<file path="src/rtl/ray_point_pipe.sv">
// Two-stage ray-point evaluator: point = dir * p + ori per axis, with valid/ready flow control,
// tag passthrough, miss flagging and a saturating miss counter. Define RAY_POINT_SAT_EN to clamp sums.

module ray_point_axis #(
   parameter int DIR_W     = 10,
   parameter int ORI_W     = 10,
   parameter int P_RANGE_W = 10,
   parameter int OUT_W     = 18
) (
   input  logic                 clk,
   input  logic                 rst_n,
   input  logic                 i_ld_s1,
   input  logic                 i_ld_s2,
   input  logic                 i_miss_s1,
   input  logic [DIR_W-1:0]     i_dir,
   input  logic [ORI_W-1:0]     i_ori,
   input  logic [P_RANGE_W-1:0] i_p_lo,
   output logic [OUT_W-1:0]     o_out
);
   localparam int PROD_W = DIR_W + P_RANGE_W;
   localparam int SUM_W  = ((PROD_W > ORI_W) ? PROD_W : ORI_W) + 1;
   localparam int EXT_W  = (SUM_W > OUT_W) ? SUM_W : OUT_W;

   logic [PROD_W-1:0] r_prod;
   logic [ORI_W-1:0]  r_ori;
   logic [OUT_W-1:0]  r_out;
   logic [EXT_W-1:0]  w_sum;
   logic [OUT_W-1:0]  w_red;

   always_comb begin
      w_sum = EXT_W'(r_prod) + EXT_W'(r_ori);
`ifdef RAY_POINT_SAT_EN
      w_red = ((w_sum >> OUT_W) != '0) ? '1 : w_sum[OUT_W-1:0];
`else
      w_red = OUT_W'(w_sum);
`endif
   end

   always_ff @(posedge clk or negedge rst_n) begin
      if (!rst_n) begin
         r_prod <= '0;
         r_ori  <= '0;
         r_out  <= '0;
      end else begin
         if (i_ld_s1) begin
            r_prod <= PROD_W'(i_dir) * PROD_W'(i_p_lo);
            r_ori  <= i_ori;
         end
         // a miss forces every axis to all ones so no coordinate is left stale
         if (i_ld_s2)
            r_out <= i_miss_s1 ? '1 : w_red;
      end
   end

   assign o_out = r_out;
endmodule

module ray_point_pipe #(
   parameter int P_W       = 19,
   parameter int P_RANGE_W = 10,
   parameter int ORI_W     = 10,
   parameter int DIR_W     = 10,
   parameter int OUT_W     = 18,
   parameter int TAG_W     = 8,
   parameter int CNT_W     = 16
) (
   input  logic                 clk,
   input  logic                 rst_n,
   input  logic                 in_valid,
   output logic                 in_ready,
   input  logic [P_W-1:0]       in_p,
   input  logic [TAG_W-1:0]     in_tag,
   input  logic [ORI_W-1:0]     ori_x,
   input  logic [ORI_W-1:0]     ori_y,
   input  logic [ORI_W-1:0]     ori_z,
   input  logic [DIR_W-1:0]     dir_x,
   input  logic [DIR_W-1:0]     dir_y,
   input  logic [DIR_W-1:0]     dir_z,
   output logic                 out_valid,
   input  logic                 out_ready,
   output logic [OUT_W-1:0]     out_x,
   output logic [OUT_W-1:0]     out_y,
   output logic [OUT_W-1:0]     out_z,
   output logic [P_RANGE_W-1:0] out_p,
   output logic                 out_miss,
   output logic [TAG_W-1:0]     out_tag,
   output logic [CNT_W-1:0]     miss_cnt
);
   logic [1:0]                 r_vld_pipe;
   logic                       r_miss_s1, r_miss_s2;
   logic [P_RANGE_W-1:0]       r_p_s1, r_p_s2;
   logic [TAG_W-1:0]           r_tag_s1, r_tag_s2;
   logic [CNT_W-1:0]           r_cnt;
   logic                       w_adv, w_acc, w_ld_s2, w_miss_in;
   logic [2:0][DIR_W-1:0]      w_dir;
   logic [2:0][ORI_W-1:0]      w_ori;
   logic [2:0][OUT_W-1:0]      w_out;

   // single global stall: the whole pipe moves only when the output slot is free or draining
   assign w_adv     = !r_vld_pipe[1] || out_ready;
   assign w_acc     = in_valid && w_adv;
   assign w_ld_s2   = w_adv && r_vld_pipe[0];
   assign w_miss_in = |in_p[P_W-1:P_RANGE_W];
   assign w_dir     = {dir_z, dir_y, dir_x};
   assign w_ori     = {ori_z, ori_y, ori_x};

   for (genvar a = 0; a < 3; a++) begin : g_axis
      ray_point_axis #(
         .DIR_W(DIR_W), .ORI_W(ORI_W), .P_RANGE_W(P_RANGE_W), .OUT_W(OUT_W)
      ) u_axis (
         .clk      (clk),
         .rst_n    (rst_n),
         .i_ld_s1  (w_acc),
         .i_ld_s2  (w_ld_s2),
         .i_miss_s1(r_miss_s1),
         .i_dir    (w_dir[a]),
         .i_ori    (w_ori[a]),
         .i_p_lo   (in_p[P_RANGE_W-1:0]),
         .o_out    (w_out[a])
      );
   end

   always_ff @(posedge clk or negedge rst_n) begin
      if (!rst_n) begin
         r_vld_pipe <= '0;
         r_miss_s1  <= 1'b0;
         r_p_s1     <= '0;
         r_tag_s1   <= '0;
         r_miss_s2  <= 1'b0;
         r_p_s2     <= '0;
         r_tag_s2   <= '0;
      end else if (w_adv) begin
         r_vld_pipe <= {r_vld_pipe[0], in_valid};
         if (in_valid) begin
            r_miss_s1 <= w_miss_in;
            r_p_s1    <= in_p[P_RANGE_W-1:0];
            r_tag_s1  <= in_tag;
         end
         if (r_vld_pipe[0]) begin
            r_miss_s2 <= r_miss_s1;
            r_p_s2    <= r_miss_s1 ? '1 : r_p_s1;
            r_tag_s2  <= r_tag_s1;
         end
      end
   end

   // counted at acceptance so stalled or flushed misses are still included
   always_ff @(posedge clk or negedge rst_n) begin
      if (!rst_n)
         r_cnt <= '0;
      else if (w_acc && w_miss_in && (r_cnt != '1))
         r_cnt <= r_cnt + CNT_W'(1);
   end

   assign in_ready  = w_adv;
   assign out_valid = r_vld_pipe[1];
   assign out_x     = w_out[0];
   assign out_y     = w_out[1];
   assign out_z     = w_out[2];
   assign out_p     = r_p_s2;
   assign out_miss  = r_miss_s2;
   assign out_tag   = r_tag_s2;
   assign miss_cnt  = r_cnt;
endmodule

</file>
<file path="config.mk">
export PLATFORM = asap7
export DESIGN_NAME = ray_point_pipe
export DESIGN_NICKNAME = d
export VERILOG_FILES = /design/src/rtl/ray_point_pipe.sv
export SDC_FILE = /design/constraint.sdc
export NUM_CORES = 1
export LEC_CHECK = 0
export BUFFER_PORTS_ARGS = -buffer_cell BUFx2_ASAP7_75t_R
export CELL_PAD_IN_SITES_DETAIL_PLACEMENT = 0
export CELL_PAD_IN_SITES_GLOBAL_PLACEMENT = 2
export CORE_MARGIN = 0.75
export CORE_UTILIZATION = 37
export CORNER = TC
export CTS_CLUSTER_SIZE = 12
export DETAILED_ROUTE_END_ITERATION = 10
export PLACE_DENSITY_LB_ADDON = 0.15
export SYNTH_ARGS = -nofsm -noshare
export SYNTH_HDL_FRONTEND = slang
export SYNTH_HIERARCHICAL = 1
export SYNTH_MINIMUM_KEEP_SIZE = 0
export SYNTH_SLANG_ARGS = --single-unit
</file>
<file path="constraint.sdc">
# times in ps, capacitances in fF
create_clock -name clk -period 850 [get_ports clk]
set_input_delay 255 -clock clk [delete_from_list [all_inputs] [get_ports clk]]
set_output_delay 255 -clock clk [all_outputs]
set_load 10 [all_outputs]
</file>
== After elaboration in Yosys (flattened, before gate mapping) ==
Cells that the tools add are included.

* Register bits: 194
* Bits in latches: 0
* Bits in writable memories: 0
* Bits in read-only memories: 0
* Bits of input ports: 91
* Output and inout bits: 91
* Logic and storage cells: 38
* Memories: 0

* Add/sub/neg operators: 4
* Multipliers: 3
* Divide/modulo/power cells: 0
* $lt $le $gt $ge: 0
* Equal/unequal tests: 1
* Shift-type cells: 0
* Muxes and demuxes: 4
* Bitwise gates (word level): 0
* Reductions and logical operators: 9

{| class="wikitable"
|+ Operators with widths
! operator !! number
|-
| 18-bit by 10-bit adder with 18-bit output || 3
|-
| 10-bit by 10-bit multiplier with 18-bit output || 3
|-
| 18-bit 2-to-1 mux || 3
|-
| 16-bit by 1-bit adder with 16-bit output, second input constant || 1
|-
| 16-bit != test, second input constant || 1
|-
| 10-bit 2-to-1 mux || 1
|-
| 9-bit OR reduction || 1
|-
| 1-bit logical AND || 4
|-
| 2-bit AND reduction || 2
|-
| 1-bit zero test || 1
|-
| 1-bit logical OR || 1
|}

== Longest topological paths before layout ==
Gate-level depths: netlist of the first run.

* Word-level depth: 5
* Gate-level depth with buffers: 22
* Depth with buffers taken out: 20

== Hierarchy ==
The synthesis of the first run kept the hierarchy.

{| class="wikitable"
|+ Modules (own cells, without submodules)
! module !! times used !! cells each !! area an instance (µm²) !! seq. area each (µm²)
|-
| ray_point_axis at g_axis[1].u_axis ... || 2 || 650 || 81.998 || 17.438
|-
| ray_point_axis at g_axis[0].u_axis || 1 || 647 || 81.823 || 17.438
|-
| ray_point_pipe || 1 || 234 || 36.917 || 21.228
|}

== Least setup slack after synthesis of the first run ==
OpenSTA, ideal clock, no wires.

* Path type: input-to-reg
* Start: in in_p[5]
* End: reg g_axis[2].u_axis.r_prod[17]
* Arrival time: 895.5 ps
* Setup slack: -54.0 ps
* Stages on the path: 16
* Buffers on the path: 1
* Cells stage by stage: BUFx2 > NAND2x1 > FAx1 > FAx1 > INVx1 > FAx1 > INVx1 > FAx1 > INVx1 > FAx1 > XNOR2x2 > OR2x2 > AO21x1 > OA211x2 > OR5x1 > OA211x2

* Cells in the longest elaborated chain, start to end: 1

{| class="wikitable"
|+ RTL lines
! what !! RTL line !! source
|-
| from (decl) || 71 || <nowiki>input logic [P_W-1:0] in_p,</nowiki>
|-
| 10-bit by 10-bit multiplier with 18-bit output || 46 || <nowiki>r_prod <= PROD_W'(i_dir) * PROD_W'(i_p_lo);</nowiki>
|-
| to (signal assigned) || 46 ||
|-
| to (decl) || 24 || <nowiki>logic [PROD_W-1:0] r_prod;</nowiki>
|}

Every way passes these cells.
A chain may end at the register's enable or synchronous reset.

== Final worst setup path of the first run ==
* Start: in in_p[2]
* End: reg g_axis[1].u_axis.r_prod[15]

* Cells in the longest elaborated chain, start to end: 1

{| class="wikitable"
|+ RTL lines
! what !! RTL line
|-
| 10-bit by 10-bit multiplier with 18-bit output || 46
|-
| to (signal assigned) || 46
|-
| to (decl) || 24
|}

Every way passes these cells.

==> results of run 1 <==
-- sequential cells by signal, indices dropped and copies added (netlist names) --
name	count
g_axis.u_axis/o_out	54
g_axis.u_axis/r_ori	30
g_axis.u_axis/r_prod	54
miss_cnt	16
out_miss	1
out_p	10
out_tag	8
r_miss_s1	1
r_p_s1	10
r_tag_s1	8
r_vld_pipe	2
-- cells by family (layout without fill, tap and decap cells) --
| group | after synthesis | count (layout) | synth area share |
|---|---|---|---|
| compound gates | 312 | 312 | 0.1281 |
| xor+xnor | 249 | 249 | 0.1421 |
| fa+ha+maj | 254 | 254 | 0.1666 |
| buf+inv | 475 | 873 | 0.08529 |
| flops | 194 | 194 | 0.2601 |
| other cells | 4 | 194 | 0.0006188 |
| simple gates | 693 | 693 | 0.2172 |
-- cells in the final DEF (no fill, tap or decap), drive strengths merged, types with 9 or more instances in the layout --
| master | instances |
|---|---|
| NAND2 | 100 |
| OA22 | 9 |
| DFFASRHQN | 194 |
| MAJ | 65 |
| AO21 | 93 |
| OR3 | 54 |
| OA211 | 27 |
| OA31 | 12 |
| BUF | 488 |
| OAI21 | 19 |
| FA | 189 |
| AND2 | 303 |
| AOI21 | 46 |
| TIEHI | 194 |
| XNOR2 | 193 |
| AND3 | 49 |
| OR4 | 9 |
| OR2 | 41 |
| OA21 | 57 |
| NOR2 | 119 |
| INV | 379 |
| AOI22 | 28 |
| AND4 | 9 |
| XOR2 | 56 |
-- worst min-delay path by stage --
stage,depth (start not counted),end,slack (ps),from
final,1,g_axis[1].u_axis/o_out[6],56,g_axis[1].u_axis/o_out[6]
after global routing,1,g_axis[0].u_axis/o_out[10],58,g_axis[0].u_axis/o_out[10]
after detailed placement,1,g_axis[1].u_axis/o_out[6],57,g_axis[1].u_axis/o_out[6]
after CTS,1,g_axis[1].u_axis/o_out[6],57,g_axis[1].u_axis/o_out[6]
after floorplan,1,g_axis[0].u_axis/o_out[10],55,g_axis[0].u_axis/o_out[10]
after global placement,1,g_axis[1].u_axis/o_out[17],57,g_axis[1].u_axis/o_out[17]
-- stage by stage --
| step | cells | util | TNS (ps) | setup slack [ps] | total power [µW] |
|---|---|---|---|---|---|
| after CTS | 3022 | 0.4473 | 0 | 19.02 | 2791 |
| final | 3025 | 0.4477 | 0 | 31.23 | 2771 |
| after global routing | 3025 | 0.4477 | 0 | 10.07 | 2892 |
| after detailed placement | 2990 | 0.4364 | -899.8 | -59.09 | 2509 |
| after floorplan | 2371 | - | -85.13 | -29.57 | 2051 |
| after global placement | 2990 | 0.4364 | -770.1 | -58.06 | 2498 |
-- metal layers --
metal	vias to the layer above	global-route usage
M1	7281	-
M7	-	0
M2	11380	0.2207
M6	0	0
M5	0	0.01945
M3	722	0.1846
M4	134	0.02021
-- area by class of cell --
cell class	count	area, µm²	area share
clock inverter	14	2.814	0.008272
tie	194	8.486	0.02494
tap	256	7.465	0.02194
sequential	194	73.54	0.2162
clock buffer	18	5.482	0.01611
timing repair buffer	470	39.80	0.1170
multi-input combinational	1508	186.4	0.5478
inverter	371	16.24	0.04774
-- where the power goes --
part	switching [µW]	internal [µW]
clock network	129	150
registers	92.8	382
logic	952	1060
total	1170	1600
==> flow_metrics.py, run 1 <==
metrics = {
    "run_status": {
        "status": "complete, no violations",
    },
    "final_layout": {
        "drive_gt1_frac": 0.4644,
        "syn_to_final_growth_pct": 20.32,
        "antenna_cells": 0,
        "final_area_um2": 340.2,
        "fillers": 4106,
        "nets": 3036,
    },
    "detailed_routing": {
        "wl_m3_um": 3098,
        "drt_first_pass_iters": 4,
        "wirelength_m2_um": 2568,
        "top_layer_used": "M5",
        "drt-total-wl_um": 6168,
        "via_count": 19510,
        "wire_per_inst_um": 2.039,
        "via_per_inst": 6.451,
        "drt-initial-drc-count": 417,
        "wl_m4_um": 359,
        "ant_nets": 0,
        "detail_route.drc_violations": 0,
    },
    "synthesis": {
        "synth-main-ff-cell": "DFFASRHQNx1",
        "yosysTopAreaCell": "DFFASRHQNx1",
        "synth_common_cells": "INVx1, AND2x2, DFFASRHQNx1",
        "synth.most_common_cell": "INVx1",
        "ys_warn_count": 35,
        "postSynth.asyncResetShare": 1.000,
        "synthTopCellsByArea": "DFFASRHQNx1, FAx1, XNOR2x2",
        "synth_area_um2": 282.7,
        "ys_types": 44,
        "syn_inst": 2181,
        "synth_top_area_frac": 0.2601,
        "ys_ff_latch": 194,
        "yosysSeqAreaShare": 0.2601,
        "syn_area_per_cell_um2": 0.1296,
    },
    "clock_network": {
        "cts_tree": "built",
        "cts.sinks": 194,
        "clock_latency_ps": 93,
        "holdBufCountCts": 0,
        "clk_pin_slew_ps": 18,
        "cts_setup_buffers": 0,
        "clk_path_buf_depth": 2,
        "cts_max_level": 4,
        "cts-root-buf": "BUFx8",
        "cts_resized": 0,
        "cts_buffers": 17,
    },
    "critical_path": {
        "crit_buf_inv": 6,
        "cp_data_required_time_ps": 926,
        "regToRegSetupSlack_ps": 305,
        "worstSetupEndpointType": "register",
        "path_cells": "BUFx2, BUFx6f, BUFx3, AND2x2, XNOR2x2, XNOR2x2, FAx1, INVx1, AND3x1, NOR2x1, XNOR2x2, FAx1, INVx1, FAx1, INVx1, FAx1, MAJx2, MAJx2, OA31x2, AOI21x1, OR5x1, OA211x2",
        "reg2reg_to": "g_axis[2].u_axis/o_out[16]",
        "critPathMaxFanout": 8,
        "cp_common_cell": "FAx1",
        "cp-startpoint": "in_p[2]",
        "cpPeakStageDelay_ps": 47,
        "r2r_start": "g_axis[2].u_axis/r_ori[4]",
        "arrival_ps": 895,
        "crit_family": "adder cells",
        "slowest_stage": "FAx1",
        "cp-endpoint": "g_axis[1].u_axis/r_prod[15]",
        "r2r_cells": 14,
        "start_kind": "input port",
        "crit_type": "in -> reg",
        "cp.depth": 22,
    },
    "power_and_ir_drop": {
        "ir_drop_uv": 2877,
        "p_per_area_nw_per_um2": 8146,
        "p_leak_uw": 0.2507,
    },
    "global_route": {
        "grt_overflow": 0,
        "grt_usage": 0.09137,
        "grt_pass1_vias": 18890,
        "grt_max_degree": 92,
        "grt_pass1_wl_um": 9943,
    },
    "floorplan": {
        "initial_core_util": 0.3720,
        "die_area_um2": 849.3,
        "die_w_um": 29.14,
        "core_um2": 759.9,
        "fp.dieH_um": 29.14,
        "core.rowCount": 102,
        "ios": 182,
    },
    "worst_hold_path": {
        "hp-class": "reg -> reg",
    },
    "sta": {
        "max_slew_margin": 0.04899,
        "fmax_ghz": 1.221,
        "finalHoldViolCount": 0,
        "min_period_over_period": 0.9633,
        "worst_slew_pin_slew_ps": 304.3,
        "setup_viol": 0,
        "drv_slew": 0,
        "fin_worst_skew_ps": 12.66,
        "rsz0062_at_grt": "no",
        "finalCriticalPeriod_ps": 818.8,
        "worst_hold_slack_ps": 56.28,
    },
    "place": {
        "hpwl_um": 5133,
        "placed_area_um2": 331.6,
        "port_buffers": 181,
        "routabilityCongestion": 0.5653,
    },
    "job": {
        "cap_viol_max_count": 0,
    },
}
No activity file was read; power rests on OpenSTA's default activity.
==> run 2, diff against run 1 <==
--- a/config.mk
+++ b/config.mk
@@ -16,6 +16,4 @@
 export PLACE_DENSITY_LB_ADDON = 0.15
 export SYNTH_ARGS = -nofsm -noshare
 export SYNTH_HDL_FRONTEND = slang
-export SYNTH_HIERARCHICAL = 1
-export SYNTH_MINIMUM_KEEP_SIZE = 0
 export SYNTH_SLANG_ARGS = --single-unit
==> run 2 against run 1 <==
Against the previous run: critical path depth down 1; die area shrank 0.44%; final cell count is 0.50% lower; via count decreased by 1.5%; clock skew shrank 3.3 ps; worst setup slack worse by 9.7 ps; sequential share of layout area is 0.15 points higher; first-iteration DRC count grew 4.3%; critical endpoint is now g_axis[1].u_axis.r_prod[16]; maximum frequency shrank 1.2%; combinational power is 12% lower; critical path type unchanged; non-clock buffer count up 2; area after synthesis down 0.46%.
==> flow_metrics.py, run 2 <==
metrics = {
    "synthesis": {
        "synth_common_cells": "INVx1, AND2x2, DFFASRHQNx1",
        "yosysSeqAreaShare": 0.2613,
        "ys_ff_latch": 194,
        "ys_types": 44,
        "synth_top_area_frac": 0.2613,
        "synth_area_um2": 281.4,
        "syn_inst": 2184,
        "postSynth.asyncResetShare": 1.000,
        "ys_warn_count": 1,
        "synthTopCellsByArea": "DFFASRHQNx1, FAx1, AND2x2",
        "synth-main-ff-cell": "DFFASRHQNx1",
        "syn_area_per_cell_um2": 0.1289,
        "synth.most_common_cell": "INVx1",
        "yosysTopAreaCell": "DFFASRHQNx1",
    },
    "final_layout": {
        "layout_commonest_cell": "INVx1",
        "antenna_cells": 0,
        "syn_to_final_growth_pct": 20.05,
        "final_area_um2": 337.9,
        "fin_cells": 3010,
        "final_cell_mix": "INVx1, AND2x2, BUFx3, DFFASRHQNx1, TIEHIx1",
        "drive_gt1_frac": 0.4621,
        "fillers": 4087,
        "nets": 3023,
    },
    "sta": {
        "setup_ws_ps": 21.53,
        "fmax_ghz": 1.207,
        "drv_slew": 0,
        "finalCriticalPeriod_ps": 828.5,
        "finalHoldViolCount": 0,
        "fin_worst_skew_ps": 9.341,
        "max_slew_margin": 0.04136,
        "worst_hold_slack_ps": 56.46,
        "setup_viol": 0,
        "rsz0062_at_grt": "no",
        "worst_slew_pin_slew_ps": 306.8,
        "min_period_over_period": 0.9747,
    },
    "place": {
        "dp.cells": 2966,
        "hpwl_um": 5090,
        "port_buffers": 181,
        "pre_cts_slack_ps": -81.19,
        "placed_area_um2": 327.3,
        "routabilityCongestion": 0.5572,
    },
    "detailed_routing": {
        "drt_first_pass_iters": 4,
        "drt-total-wl_um": 6139,
        "ant_nets": 0,
        "via_count": 19230,
        "drt-initial-drc-count": 435,
        "detail_route.drc_violations": 0,
        "via_per_inst": 6.388,
        "wire_per_inst_um": 2.040,
    },
    "clock_network": {
        "cts_tree": "built",
        "cts.sinks": 194,
        "cts_max_level": 4,
        "clk_path_buf_depth": 2,
        "cts-root-buf": "BUFx8",
        "clk_pin_slew_ps": 15,
        "cts_buffers": 17,
        "clock_latency_ps": 86,
    },
    "floorplan": {
        "fp.dieH_um": 29.08,
        "die_area_um2": 845.6,
        "initial_core_util": 0.3747,
        "ios": 182,
        "die_w_um": 29.08,
        "core.rowCount": 101,
        "core_um2": 751.0,
    },
    "global_route": {
        "grt_pass1_vias": 18470,
        "top_usage_layer": "M2",
        "grt_use_m4": 0.01497,
        "grt_overflow": 0,
        "grt_pass1_wl_um": 9831,
        "use_m3": 0.1643,
        "grt_max_degree": 91,
        "grt_use_m2": 0.2429,
        "grt_usage": 0.08924,
    },
    "power_and_ir_drop": {
        "internal-power_uw": 1463,
        "p_per_area_nw_per_um2": 7232,
        "p_comb_frac": 0.729,
        "seqPwrFrac": 0.156,
        "ir_drop_uv": 3283,
        "p_total_uw": 2444,
        "swShare": 0.4013,
        "clkPwrFrac": 0.115,
        "p_sw_uw": 980.5,
        "p_leak_uw": 0.2572,
    },
    "critical_path": {
        "crit_buf_inv": 4,
        "cp-startpoint": "in_p[3]",
        "start_kind": "input port",
        "worstSetupEndpointType": "register",
        "regToRegSetupSlack_ps": 297,
        "cpPeakStageDelay_ps": 65,
        "crit_family": "adder cells",
        "crit_type": "in -> reg",
        "cp_common_cell": "FAx1",
        "path_cells": "BUFx4f, AND2x4, XNOR2x2, XNOR2x2, FAx1, XOR2x2, XNOR2x2, FAx1, INVx1, FAx1, INVx1, FAx1, INVx1, FAx1, MAJx2, AOI211x1, OA211x2, OR3x1, AOI221x1, OR4x1, AND3x1",
        "arrival_ps": 883,
        "critPathMaxFanout": 13,
        "slowest_stage": "FAx1",
        "r2r_cells": 14,
        "r2r_start": "g_axis[0].u_axis.r_ori[0]",
        "cp_data_required_time_ps": 904,
        "cp.depth": 21,
    },
    "worst_hold_path": {
        "hold_depth": 1,
        "hp-class": "reg -> reg",
        "worst_hold_startpoint": "g_axis[2].u_axis.o_out[4]",
    },
    "run_status": {
        "status": "complete, no violations",
    },
    "job": {
        "cap_viol_max_count": 0,
    },
}
[run 2: metal layers]
metal  wire (µm)  part of all wire
M4           340             0.055
M5           126             0.021
M3          2798              0.46
M2          2874              0.47
M7             0                 0
M6             0                 0
[run 2: power by group through the flow]
stage | Clock [µW] | Combinational (µW) | Sequential, µW
floorplan | 0 | 1380 | 373
global placement | 0 | 1770 | 387
detailed placement | 0 | 1780 | 388
CTS | 286 | 1780 | 382
global route | 295 | 1870 | 387
finish | 282 | 1780 | 382
[run 2: path summary, 6_finish.rpt]
path                                          endpoint
setup / recovery           g_axis[1].u_axis.r_prod[16]
hold / removal               g_axis[2].u_axis.o_out[4]
setup reg to reg            g_axis[0].u_axis.o_out[16]
hold reg to reg              g_axis[2].u_axis.o_out[4]
max in group asynchronous    g_axis[0].u_axis.o_out[9]
min in group asynchronous                 miss_cnt[11]
[run 2: logic make-up after synthesis]
| family | synth area share |
|---|---|
| buffers and inverters | 0.09201 |
| AO/OA/AOI/OAI | 0.1294 |
| flip-flops | 0.2613 |
| other | 0.0001554 |
| AND/OR/NAND/NOR | 0.2128 |
| XOR/XNOR | 0.1414 |
| adder cells (fa/ha/maj) | 0.1629 |
[run 2: cell type report]
class,count,area [µm²],area share
multi-input cells,1480,182.5,0.5401
repair buffers,472,40.47,0.1198
tie cells,194,8.486,0.02511
well taps,253,7.377,0.02183
inverters,385,16.84,0.04984
clock buffers,19,5.715,0.01692
flip-flops and latches,194,73.54,0.2177
clock inverters,13,2.960,0.008760
[run 2: timing repair]
item                                    4_1_cts  5_1_grt
hold buffers                                  0        0
setup buffers                                 0       11
cloned                                        0        2
pin swaps                                     1       25
endpoints found under the setup margin        1       16
gates resized for setup                       0       22
[run 2: through the flow]
| stage | setup TNS (ps) | utilization |
|---|---|---|
| after global routing | 0 | 0.4499 |
| after global placement | -1168 | 0.4358 |
| after floorplan | -189.7 | - |
| after detailed placement | -1377 | 0.4358 |
| final | 0 | 0.4499 |
| after CTS | 0 | 0.4474 |
